**src/rtl/fifo_pkg.sv**
```systemverilog
// Shared types and constants for the synchronous FIFO family used by the UART datapath.
package fifo_pkg;

    typedef enum logic {FIFO_STD, FIFO_FWFT} fifo_mode_e;

    localparam int UART_TX_DATA_WIDTH = 8;
    localparam int UART_TX_FIFO_DEPTH = 16;
    localparam int UART_RX_DATA_WIDTH = 8;
    localparam int UART_RX_FIFO_DEPTH = 16;

    function automatic bit is_pow2(input int value);
        return (value >= 2) && ((value & (value - 1)) == 0);
    endfunction

endpackage

```
**src/rtl/fifo_mem.sv**
```systemverilog
// Storage array for the FIFO: one synchronous write port, one asynchronous read port, no reset.
module fifo_mem #(
    parameter int DATA_WIDTH = 8,
    parameter int FIFO_DEPTH = 16,
    parameter int ADDR_WIDTH = $clog2(FIFO_DEPTH)
) (
    input  logic                  clk,
    input  logic                  wr_en,
    input  logic [ADDR_WIDTH-1:0] wr_addr,
    input  logic [DATA_WIDTH-1:0] wr_data,
    input  logic [ADDR_WIDTH-1:0] rd_addr,
    output logic [DATA_WIDTH-1:0] rd_data
);

    logic [DATA_WIDTH-1:0] mem [FIFO_DEPTH];

    always_ff @(posedge clk) begin
        if (wr_en) begin
            mem[wr_addr] <= wr_data;
        end
    end

    assign rd_data = mem[rd_addr];

endmodule

```
**src/rtl/fifo_sync_flags.sv**
```systemverilog
// Synchronous FIFO with programmable almost-full/empty thresholds, sticky error flags,
// write-through-when-full and a per-instance choice of registered or first-word-fall-through read.
module fifo_sync_flags
    import fifo_pkg::*;
#(
    parameter int         DATA_WIDTH = 8,
    parameter int         FIFO_DEPTH = 16,
    parameter int         AF_THRESH  = 12,
    parameter int         AE_THRESH  = 4,
    parameter fifo_mode_e READ_MODE  = FIFO_STD,
    localparam int        ADDR_W     = $clog2(FIFO_DEPTH),
    localparam int        CNT_W      = ADDR_W + 1
) (
    input  logic                  clk,
    input  logic                  reset_b,
    input  logic                  clear,
    input  logic                  wr_en,
    input  logic [DATA_WIDTH-1:0] data_in,
    input  logic                  rd_en,
    output logic [DATA_WIDTH-1:0] data_out,
    output logic                  rd_valid,
    output logic [CNT_W-1:0]      data_count,
    output logic                  empty,
    output logic                  full,
    output logic                  almost_empty,
    output logic                  almost_full,
    output logic                  overflow,
    output logic                  underflow
);

    if (!is_pow2(FIFO_DEPTH)) begin : g_depth_chk
        $error("fifo_sync_flags: FIFO_DEPTH must be a power of 2 and >= 2");
    end
    if (AF_THRESH < 1 || AF_THRESH > FIFO_DEPTH) begin : g_af_chk
        $error("fifo_sync_flags: AF_THRESH must lie in 1..FIFO_DEPTH");
    end
    if (AE_THRESH < 0 || AE_THRESH > FIFO_DEPTH - 1) begin : g_ae_chk
        $error("fifo_sync_flags: AE_THRESH must lie in 0..FIFO_DEPTH-1");
    end

    logic [CNT_W-1:0]      wr_ptr;
    logic [CNT_W-1:0]      rd_ptr;
    logic [CNT_W-1:0]      count;
    logic                  overflow_q;
    logic                  underflow_q;
    logic                  rd_acc;
    logic                  wr_acc;
    logic [DATA_WIDTH-1:0] mem_rd_data;
    logic [CNT_W-1:0]      ptr_diff;

    assign empty        = (count == '0);
    assign full         = (count == CNT_W'(FIFO_DEPTH));
    assign almost_empty = (count <= CNT_W'(AE_THRESH));
    assign almost_full  = (count >= CNT_W'(AF_THRESH));
    assign data_count   = count;
    assign overflow     = overflow_q;
    assign underflow    = underflow_q;

    // A full FIFO still takes a write when the same cycle frees a slot.
    assign rd_acc = rd_en & ~empty;
    assign wr_acc = wr_en & (~full | rd_acc);

    always_ff @(posedge clk or negedge reset_b) begin
        if (!reset_b) begin
            wr_ptr      <= '0;
            rd_ptr      <= '0;
            count       <= '0;
            overflow_q  <= 1'b0;
            underflow_q <= 1'b0;
        end else if (clear) begin
            wr_ptr      <= '0;
            rd_ptr      <= '0;
            count       <= '0;
            overflow_q  <= 1'b0;
            underflow_q <= 1'b0;
        end else begin
            if (wr_acc) begin
                wr_ptr <= wr_ptr + 1'b1;
            end
            if (rd_acc) begin
                rd_ptr <= rd_ptr + 1'b1;
            end
            case ({wr_acc, rd_acc})
                2'b10:   count <= count + 1'b1;
                2'b01:   count <= count - 1'b1;
                default: count <= count;
            endcase
            if (wr_en && !wr_acc) begin
                overflow_q <= 1'b1;
            end
            if (rd_en && empty) begin
                underflow_q <= 1'b1;
            end
        end
    end

    fifo_mem #(
        .DATA_WIDTH (DATA_WIDTH),
        .FIFO_DEPTH (FIFO_DEPTH),
        .ADDR_WIDTH (ADDR_W)
    ) u_mem (
        .clk     (clk),
        .wr_en   (wr_acc & ~clear),
        .wr_addr (wr_ptr[ADDR_W-1:0]),
        .wr_data (data_in),
        .rd_addr (rd_ptr[ADDR_W-1:0]),
        .rd_data (mem_rd_data)
    );

    if (READ_MODE == FIFO_STD) begin : g_std
        logic [DATA_WIDTH-1:0] data_q;
        logic                  rd_valid_q;

        always_ff @(posedge clk or negedge reset_b) begin
            if (!reset_b) begin
                data_q     <= '0;
                rd_valid_q <= 1'b0;
            end else if (clear) begin
                data_q     <= '0;
                rd_valid_q <= 1'b0;
            end else begin
                rd_valid_q <= rd_acc;
                if (rd_acc) begin
                    data_q <= mem_rd_data;
                end
            end
        end

        assign data_out = data_q;
        assign rd_valid = rd_valid_q;
    end else begin : g_fwft
        assign data_out = mem_rd_data;
        assign rd_valid = ~empty;
    end

    // The wrap bits make the pointer distance equal the occupancy, including when full.
    assign ptr_diff = wr_ptr - rd_ptr;

    a_ptr_count: assert property (@(posedge clk) disable iff (!reset_b) ptr_diff == count);

endmodule

```
**config.mk**
```make
export PLATFORM = ihp-sg13g2
export DESIGN_NAME = fifo_sync_flags
export DESIGN_NICKNAME = d
export VERILOG_FILES = /design/src/rtl/fifo_pkg.sv /design/src/rtl/fifo_mem.sv /design/src/rtl/fifo_sync_flags.sv
export SDC_FILE = /design/constraint.sdc
export NUM_CORES = 1
export LEC_CHECK = 0
export ABC_AREA = 1
export BUFFER_PORTS_ARGS = -buffer_cell sg13g2_buf_1
export CAP_MARGIN = 20
export CORE_ASPECT_RATIO = 1.2
export CORE_UTILIZATION = 29
export DETAILED_ROUTE_END_ITERATION = 8
export GPL_TIMING_DRIVEN = 0
export PLACE_DENSITY_LB_ADDON = 0.25
export SLEW_MARGIN = 20
export SYNTH_ARGS = -nofsm -noshare
export SYNTH_HDL_FRONTEND = slang
export SYNTH_SLANG_ARGS = --single-unit
```
**constraint.sdc**
```tcl
create_clock -name clk -period 1.5 [get_ports clk]
set_input_delay 0.375 -clock clk [delete_from_list [all_inputs] [get_ports clk]]
set_output_delay 0.375 -clock clk [all_outputs]
set_load 0.02 [all_outputs]
```
==> results of run 1 <==
-- state kept, by name (all words and copies together), names as in the netlist --
signal and cells:
u_mem.mem 128, rd_valid 1, data_out 8, rd_ptr 4
overflow 1, underflow 1, wr_ptr 4, data_count 5
-- routing by layer --
metal | up-vias | share of wire [%] | global-route usage, %
Metal1 | 3353 | - | -
Metal2 | 3143 | 53 | 18.4
Metal3 | 186 | 42 | 11.2
Metal4 | 2 | 4.9 | 0
Metal5 | - | 0.0059 | 0
-- worst register-to-register path: stages (launching register included) --
cell and delay (ns):
dfrbpq_1 0.17, buf_4 0.12, buf_1 0.17, buf_2 0.20, nand2b_1 0.09, nand3_1 0.07
nand3_1 0.21, nand3_1 0.10, and2_1 0.11, o21ai_1 0.06
-- layout make-up --
type	count	share of cell area, %
multi-input cells	584	30.0
inverters	34	1.43
clock inverters	8	0.257
plain buffers	48	3.24
clock buffers	49	8.87
flip-flops and latches	152	44.0
repair buffers	127	6.72
tie cells	128	5.48
-- cells by family (layout without fill, tap and decap cells) --
family	Yosys count	count (layout)	synth area share (%)
compound gates	196	196	13.5
flops	152	152	56.1
buf+inv	82	266	5.58
xor+xnor	2	2	0.219
simple gates	386	386	24.5
other cells	1	128	0.0547
-- layout by cell type, fill, tap and decap left out --
| cell | Yosys | final |
|---|---|---|
| o21ai_1 | 148 | 148 |
| inv_16 | 1 | 1 |
| tiehi | 1 | 128 |
| nor2_1 | 13 | 12 |
| buf_8 | 6 | 46 |
| a22oi_1 | 8 | 8 |
| inv_1 | 30 | 35 |
| nand2b_1 | 69 | 69 |
| dfrbpq_2 | 0 | 5 |
| and2_1 | 5 | 5 |
| a21oi_1 | 40 | 40 |
| buf_4 | 8 | 23 |
| xor2_1 | 1 | 1 |
| nor2b_1 | 1 | 1 |
| nand3_1 | 87 | 87 |
| nand2_2 | 28 | 29 |
| dfrbpq_1 | 152 | 147 |
| nor2_2 | 6 | 7 |
| inv_2 | 1 | 1 |
| xnor2_1 | 1 | 1 |
| buf_16 | 0 | 16 |
| nor3_1 | 3 | 3 |
| nand3b_1 | 1 | 1 |
| nor3_2 | 2 | 2 |
| or2_2 | 1 | 1 |
| nand2_1 | 169 | 168 |
| buf_2 | 5 | 22 |
| nand4_1 | 1 | 1 |
| buf_1 | 29 | 117 |
| inv_4 | 2 | 5 |
-- power groups by stage --
stage | combinational, W | sequential, W | clock (W)
floorplan | 0.00118 | 0.00638 | 0
global placement | 0.00194 | 0.00635 | 0
detailed placement | 0.00204 | 0.00636 | 0
CTS | 0.00209 | 0.00632 | 0.00463
global route | 0.00243 | 0.00634 | 0.00484
finish | 0.00219 | 0.00631 | 0.00462
-- Yosys cell counts (2+ instances only) --
cell,n
dfrbpq_1,152
a22oi_1,8
nand2_1,169
o21ai_1,148
buf_2,5
nand2_2,28
nor2_1,13
buf_4,8
buf_8,6
buf_1,29
nor3_1,3
nor2_2,6
nand3_1,87
a21oi_1,40
and2_1,5
nor3_2,2
inv_4,2
nand2b_1,69
inv_1,30
-- stage by stage --
stage	power, W	hold slack, ns	instance area (um2)	instances
floorplan	0.00755	0.265	14200	946
global placement	0.00830	0.275	14400	977
detailed placement	0.00840	0.271	14800	1027
CTS	0.0130	0.120	16600	1105
global route	0.0136	0.0740	16900	1130
finish	0.0131	0.125	16900	1130
-- final timing paths --
path | startpoint | slack (ns) | endpoint | depth (start not counted)
min in group asynchronous | reset_b | 0.37 | wr_ptr[2] | 2
hold / removal | clear | 0.13 | overflow | 2
setup reg to reg | rd_ptr[0] | 0.08 | data_out[2] | 9
hold reg to reg | underflow | 0.28 | underflow | 2
setup / recovery | rd_ptr[0] | 0.08 | data_out[2] | 9
max in group asynchronous | reset_b | 0.83 | data_out[1] | 3
-- timing repair --
| item | CTS | global route |
|---|---|---|
| setup buffers | 21 | 25 |
| resized for setup | 24 | 42 |
| setup endpoints to repair | 120 | 122 |
| endpoints found under the hold margin | 0 | 0 |
| pin swaps | 7 | 11 |
==> impl_metrics.yaml, run 1 <==
status:
  status: "finished with violations"
  violations: "max-fanout violations"
drt:
  drt-wirelength-per-cell_um: 29.9
  first_iter_violations: 323
  avgViaCountPerCell: 5.92
  wirelength_mm: 33.8
  final_antenna_net_count: 0
  first_pass_iters: 4
  dr_wl_metal4_mm: 1.65
  vias: 6684
  route.metal3.wl_mm: 14.3
  route.layer.metal2.wl_mm: 17.8
  drc: 0
synth:
  syn_avg_cell_area_um2: 16.2
  yosys_warnings: 1
  netlist.area_leader.share_pct: 56.1
  synth.area.top_cells: "dfrbpq_1 56%, o21ai_1 10%, nand2_1 9.2%, nand3_1 5.9%, nand2b_1 4.7%"
  synth.largest_area_cell: "dfrbpq_1"
  synthDistinctLibCells: 28
  ys_ff_latch: 152
  syn_inst: 819
  synth_area_mm2: 0.0133
  synthFlopType: "dfrbpq_1"
  yosysSeqAreaShare_pct: 56.1
critical_path:
  path_buf_inv: 3
  path_class: "flop to flop"
  endpoint_kind: "flop"
  worst_setup_path_start_kind: "flop"
  cpMostUsedCell: "nand3_1"
  critPathTopFamily: "simple AND/OR/NAND/NOR gates"
  crit_arrival_ns: 1.68
  critPathMaxStageDelay_ns: 0.21
  critPathMaxFanout: 8
  worst_ep_required_time_ns: 1.75
  crit_chain: "buf_4 -> buf_1 -> buf_2 -> nand2b_1 -> nand3_1 -> nand3_1 -> nand3_1 -> and2_1 -> o21ai_1"
  cpMaxStageDelayCell: "nand3_1"
clocking:
  cts_tree: "built"
  ctsLongestPathBuffers: 3
  htreeDepth: 5
  hold_buffers: 0
  cts_sinks: 152
  clk_pin_slew_worst_paths_ns: 0.03
  clock_latency_ns: 0.38
  cts_made_buffers: 49
  cts_root_buffer: "buf_8"
job:
  max-cap-violations: 0
placed_design:
  place_congestion: 0.444
  pre_cts_ws_ns: -0.548
  hpwl_mm: 25.0
  portBuffers: 31
floorplan:
  core_area_mm2: 0.0449
  start_util_pct: 29.5
  num_rows: 61
  die_area_mm2: 0.0620
  io_pins: 33
  nWellTaps: 0
  die_x_um: 230
  die_height_um: 269
cells_and_area:
  drive_gt1_share_pct: 14.0
  fin_util_pct: 37.7
  multi_input_area_mm2: 0.00508
  n_fill_cell: 2898
  diodes: 0
  fin_nets: 1137
  syn_to_final_growth_pct: 27.7
  final-seq-area_mm2: 0.00746
timing:
  fin_crit_sh_pct: 94.9
  period_minus_slack_ns: 1.42
  clock_skew_ns: 0.00992
  max-slew-margin-rel_pct: 85.8
  tightestPinTransition_ns: 0.356
  slew_viol_final: 0
  setup_viol: 0
  fin_ws_ns: 0.0763
  setup_tns_ns: 0
  fmax_ghz: 0.702
  final_hold_viol_count: 0
  drv_fanout: 1
power:
  power_frac_clock_pct: 35.2
  leakage_nw: 1830
  combPwrFrac_pct: 16.7
  power.density_mw_per_mm2: 774
  p_sw_w: 0.00304
  p_int_w: 0.0101
  power_frac_seq_pct: 48.1
  swShare_pct: 23.2
  vdd_drop_max_mv: 10.6
grt:
  grt_max_degree: 17
  grt_pass1_wl_mm: 49.1
  gr-usage-all-layers_pct: 7.24
  antenna_found_initial: 0
  grt-ovfl-total: 0
  grt_pass1_vias: 6542
min_path:
  hp-class: "input pin to flop"
Power figures use the tool's default switching activity.
==> inputs of run 2 (changes only) <==
--- a/config.mk
+++ b/config.mk
@@ -9,7 +9,7 @@
 export BUFFER_PORTS_ARGS = -buffer_cell sg13g2_buf_1
 export CAP_MARGIN = 20
 export CORE_ASPECT_RATIO = 1.2
-export CORE_UTILIZATION = 29
+export CORE_UTILIZATION = 50
 export DETAILED_ROUTE_END_ITERATION = 8
 export GPL_TIMING_DRIVEN = 0
 export PLACE_DENSITY_LB_ADDON = 0.25
==> run 2 against run 1 <==
  * Non-clock buffer count increased by 13
  * Core utilization is 29 points higher
  * Critical path depth is 8 higher
  * Fmax fell by 7.1%
  * Sequential power barely moved
  * The run ends with max-fanout violations, negative setup slack unresolved
  * First-iteration DRC count increased by 50%
  * Routed wire length down 4.6%
  * Clock-buffer cell count did not move
  * Clock skew fell by 0.0033 ns
  * Largest power group unchanged
  * Critical endpoint is now data_count[1]
  * Clock power about the same
==> impl_metrics.yaml, run 2 (synthesis gave the netlist of run 1 again) <==
critical_path:
  rr_worst_depth: 17
  cpMaxStageDelayCell: "dfrbpq_2"
  rr_endpoint: "data_count[1]"
  worst_setup_path_start_kind: "flop"
  worst_ep_required_time_ns: 1.74
  path_class: "flop to flop"
  endpoint_kind: "flop"
  crit_chain: "buf_1 -> buf_1 -> buf_1 -> buf_1 -> buf_1 -> buf_1 -> buf_1 -> buf_1 -> buf_1 -> buf_1 -> buf_1 -> buf_1 -> buf_1 -> buf_1 -> nand2b_1 -> nand3_1 -> o21ai_1"
  crit_arrival_ns: 1.77
  critPathMaxStageDelay_ns: 0.21
  cpMostUsedCell: "buf_1"
  r2r_slack_ns: -0.03
  critPathMaxFanout: 5
  r2r_start: "data_count[0]"
job:
  max-cap-violations: 0
min_path:
  hp-start: "clear"
  hp-class: "input pin to flop"
  hold_path_end: "overflow"
  min_path_cells: 2
timing:
  period_minus_slack_ns: 1.53
  slew_viol_final: 0
  setup_tns_ns: -0.0518
  fmax_ghz: 0.652
  clock_skew_ns: 0.00664
  fin_ws_ns: -0.0328
  final_hold_viol_count: 0
  tightestPinTransition_ns: 0.327
  drv_fanout: 1
  setup_viol: 5
  fin_crit_sh_pct: 102
  rsz0062_at_grt: "yes"
  max-slew-margin-rel_pct: 86.9
power:
  vdd_drop_max_mv: 36.6
  leakage_nw: 650
  power.density_mw_per_mm2: 767
drt:
  drt-wirelength-per-cell_um: 28.2
  wirelength_mm: 32.2
  first_pass_iters: 5
  vias: 6770
  avgViaCountPerCell: 5.92
  drc: 0
  first_iter_violations: 485
  final_antenna_net_count: 0
cells_and_area:
  diodes: 0
  syn_to_final_growth_pct: 29.2
  largest_reg_flops: 128
  n_fill_cell: 1281
  top_register: "u_mem.mem"
  mostFrequentLayoutCells: "167 x nand2_1, 148 x o21ai_1, 147 x dfrbpq_1"
  fin_nets: 1150
  fin_util_pct: 66.5
  drive_gt1_share_pct: 14.3
  layout_commonest_cell: "nand2_1"
floorplan:
  num_rows: 46
  die_area_mm2: 0.0392
  die_x_um: 184
  start_util_pct: 51.5
  core_area_mm2: 0.0258
  die_height_um: 213
  nWellTaps: 0
  io_pins: 33
clocking:
  cts_made_buffers: 49
  htreeDepth: 5
  cts_tree: "built"
  cts_sinks: 152
  clk_pin_slew_worst_paths_ns: 0.03
  ctsLongestPathBuffers: 3
  clock_latency_ns: 0.37
  cts_root_buffer: "buf_8"
grt:
  grt_max_degree: 17
  grt_pass1_wl_mm: 46.8
  antenna_found_initial: 0
  grt-ovfl-total: 0
  gr-usage-all-layers_pct: 10.7
  grt_pass1_vias: 6522
status:
  violations: "max-fanout violations, negative setup slack"
  status: "finished with violations"
placed_design:
  hpwl_mm: 22.3
  place_congestion: 0.468
  portBuffers: 31
  pre_cts_ws_ns: -0.433
-- run 2: cell types whose count changed in the layout (fill, tap and decap cells not counted), moves of 3 or more --
cell,before,now
buf_1,117,130
buf_4,23,19
a21oi_1,40,37
inv_2,1,4
a21oi_2,0,3
-- run 2: repair_timing --
action	in CTS	in global routing
resized for setup	31	47
setup endpoints to repair	120	120
setup buffers	18	42
pin swaps	4	6
hold buffers	0	0
-- run 2: area by class of cell --
cell class | instances | area [um2] | area share [%]
tie cells | 128 | 929 | 5.42
flip-flops and latches | 152 | 7460 | 43.5
multi-input cells | 584 | 5110 | 29.8
repair buffers | 140 | 1320 | 7.72
inverters | 34 | 238 | 1.39
clock buffers | 49 | 1500 | 8.77
plain buffers | 48 | 541 | 3.15
clock inverters | 8 | 43.5 | 0.254
-- run 2: layer usage --
metal | routed length (um) | vias to the layer above | track usage, % | part of all wire, %
Metal4 | 2310 | 8 | 0.560 | 7.2
Metal5 | 52 | - | 0 | 0.16
Metal3 | 13400 | 323 | 16.3 | 42
Metal2 | 16500 | 3070 | 27.4 | 51
Metal1 | - | 3369 | - | -
-- run 2: per-stage QoR --
stage / cells / cell area, um2 / power, W / hold slack (ns)
after detailed placement: 1027 / 14800 / 0.00828 / 0.279
final: 1143 / 17100 / 0.0132 / 0.141
after CTS: 1102 / 16600 / 0.0129 / 0.121
after floorplan: 946 / 14200 / 0.00755 / 0.265
after global placement: 977 / 14400 / 0.00815 / 0.275
after global routing: 1143 / 17100 / 0.0136 / 0.118
-- run 2: where the power goes --
group / internal [W] / switching, W
logic: 0.000806 / 0.00142
registers: 0.00614 / 0.000188
clock network: 0.00318 / 0.00143
total: 0.0101 / 0.00304
-- run 2: worst max path at each step --
| stage | end | slack (ns) | cells after the start | start |
|---|---|---|---|---|
| 2_1_floorplan | u_mem.mem[13][0] | 0.19 | 11 | data_count[0] |
| 3_3_place_gp | u_mem.mem[1][5] | -0.24 | 10 | rd_en |
| 3_5_place_dp | u_mem.mem[9][1] | -0.43 | 11 | rd_en |
| 4_1_cts | u_mem.mem[12][6] | 0.005 | 13 | data_count[0] |
| 5_1_grt | u_mem.mem[10][7] | -0.11 | 13 | data_count[2] |
| 6_report | data_count[1] | -0.03 | 17 | data_count[0] |
-- run 2: critical path: cells and delay by family, from the launching register on --
kind,cells,cell delay (ns)
flops,1,0.21
buf+inv,14,1.04
simple gates,2,0.11
compound gates,1,0.06
==> inputs of run 3 (changes only) <==
--- a/config.mk
+++ b/config.mk
@@ -9,9 +9,10 @@
 export BUFFER_PORTS_ARGS = -buffer_cell sg13g2_buf_1
 export CAP_MARGIN = 20
 export CORE_ASPECT_RATIO = 1.2
-export CORE_UTILIZATION = 50
+export CORE_UTILIZATION = 55
 export DETAILED_ROUTE_END_ITERATION = 8
 export GPL_TIMING_DRIVEN = 0
+export MAX_ROUTING_LAYER = Metal4
 export PLACE_DENSITY_LB_ADDON = 0.25
 export SLEW_MARGIN = 20
 export SYNTH_ARGS = -nofsm -noshare
==> run 3 against run 2 <==
  * The run ends with max-fanout violations unresolved
  * Clock skew hardly changed
  * First-iteration DRC count is 1.6% higher
  * Cell count is 1.6% lower
  * Hold slack better by 0.0023 ns
  * Setup slack better by 0.056 ns
  * Clock power is 0.9% lower
  * Critical path depth is 8 lower
  * Die area is 7.5% lower
  * Power is 1.6% lower
  * Final area is 1.8% lower
  * Core utilization is 5.2 points higher
  * Sequential share of layout area is 0.81 points higher
  * Critical path type unchanged
==> impl_metrics.yaml, run 3 (synthesis gave the netlist of run 1 again) <==
clocking:
  cts_tree: "built"
  clk_pin_slew_worst_paths_ns: 0.03
  ctsLongestPathBuffers: 3
  cts_root_buffer: "buf_8"
  htreeDepth: 5
  cts_made_buffers: 49
  clock_latency_ns: 0.37
  cts_sinks: 152
cells_and_area:
  drive_gt1_share_pct: 14.0
  fin_nets: 1132
  syn_to_final_growth_pct: 26.8
  layout_commonest_cell: "nand2_1"
  diodes: 0
  largest_reg_flops: 128
  top_register: "u_mem.mem"
  mostFrequentLayoutCells: "169 x nand2_1, 148 x o21ai_1, 147 x dfrbpq_1"
  final_area_mm2: 0.0168
grt:
  top_usage_layer: "Metal2"
  gr-usage-all-layers_pct: 15.6
  grt_pass1_wl_mm: 45.5
  grt-ovfl-total: 0
  use_metal4_pct: 0.902
  use_metal3_pct: 17.0
  grtUsagemetal2_pct: 28.7
  antenna_found_initial: 0
  grt_pass1_vias: 6440
  grt_max_degree: 17
critical_path:
  crit_arrival_ns: 1.70
  critPathMaxFanout: 8
  worst_setup_path_start_kind: "flop"
  path_buf_inv: 3
  cpMaxStageDelayCell: "dfrbpq_1"
  critPathTopFamily: "simple AND/OR/NAND/NOR gates"
  path_class: "flop to flop"
  cpMostUsedCell: "nand3_1"
  worstSetupStartpoint: "rd_ptr[1]"
  r2r_start: "rd_ptr[1]"
  endpoint_kind: "flop"
  critPathMaxStageDelay_ns: 0.21
  worst_ep_required_time_ns: 1.73
  crit_chain: "inv_2 -> nor2_2 -> buf_1 -> buf_2 -> a21oi_1 -> nand3_1 -> nand3_1 -> and2_1 -> o21ai_1"
drt:
  route.layer.metal2.wl_mm: 15.4
  drc: 0
  avgViaCountPerCell: 5.99
  route.metal3.wl_mm: 12.9
  dr_wl_metal4_mm: 2.35
  first_iter_violations: 493
  drt-wirelength-per-cell_um: 27.3
  vias: 6737
  first_pass_iters: 5
  wirelength_mm: 30.7
  final_antenna_net_count: 0
timing:
  drv_fanout: 1
  max-slew-margin-rel_pct: 86.4
  tightestPinTransition_ns: 0.340
  final_hold_viol_count: 0
  setup_viol: 0
  fin_crit_sh_pct: 98.5
  period_minus_slack_ns: 1.48
  fin_ws_ns: 0.0229
  fmax_ghz: 0.677
  slew_viol_final: 0
  clock_skew_ns: 0.00622
placed_design:
  place_congestion: 0.600
  portBuffers: 31
  post_dp_cell_area_mm2: 0.0148
  hpwl_mm: 21.9
  pre_cts_ws_ns: -0.437
floorplan:
  nWellTaps: 0
  core_area_mm2: 0.0235
  die_area_mm2: 0.0363
  start_util_pct: 56.5
  die_x_um: 177
  die_height_um: 205
  io_pins: 33
  num_rows: 44
status:
  status: "finished with violations"
  violations: "max-fanout violations"
min_path:
  hp-start: "clear"
  hp-class: "input pin to flop"
power:
  leakage_nw: 525
  vdd_drop_max_mv: 18.1
  power.density_mw_per_mm2: 769
job:
  max-cap-violations: 0
## run 3: final timing paths
kind	slack, ns	to	cells past startpoint
setup / recovery	0.02	data_out[2]	9
setup reg to reg	0.02	data_out[2]	9
min in group asynchronous	0.32	data_count[4]	2
hold reg to reg	0.28	underflow	2
max in group asynchronous	0.63	data_out[0]	4
hold / removal	0.14	overflow	2
## run 3: repair_timing
action | in CTS | in global routing
pin swaps | 5 | 4
setup buffers | 17 | 24
hold buffers | 0 | 0
endpoints found under the setup margin | 120 | 104
resized for setup | 29 | 25
## run 3: area by class of cell
cell class                      instances  area, um2
Sequential cell                       152       7460
Buffer                                 48        526
Clock buffer                           49       1500
Multi-Input combinational cell        584       5090
Timing Repair Buffer                  122       1040
Tie cell                              128        929
Fill cell                            1080       6640
Clock inverter                          8       43.5
Inverter                               34        236
## run 3: layer usage
| layer | part of all wire, % | up-vias |
|---|---|---|
| Metal1 | - | 3342 |
| Metal2 | 50 | 3075 |
| Metal3 | 42 | 320 |
| Metal4 | 7.6 | 0 |
| Metal5 | 0 | - |
## run 3: power breakdown
part	switching (W)	internal, W
Sequential	0.000176	0.00614
Clock	0.00139	0.00317
Combinational	0.00134	0.000729
## run 3: per-stage QoR
| step | utilization [%] | hold WS, ns | TNS, ns | power (W) | cells |
|---|---|---|---|---|---|
| floorplan | - | 0.265 | 0 | 0.00755 | 946 |
| global placement | 61.4 | 0.274 | -14.56 | 0.00813 | 977 |
| detailed placement | 63.0 | 0.275 | -30.49 | 0.00826 | 1027 |
| CTS | 70.6 | 0.121 | 0 | 0.0128 | 1101 |
| global route | 71.7 | 0.119 | -0.124 | 0.0133 | 1125 |
| finish | 71.7 | 0.143 | 0 | 0.0129 | 1125 |
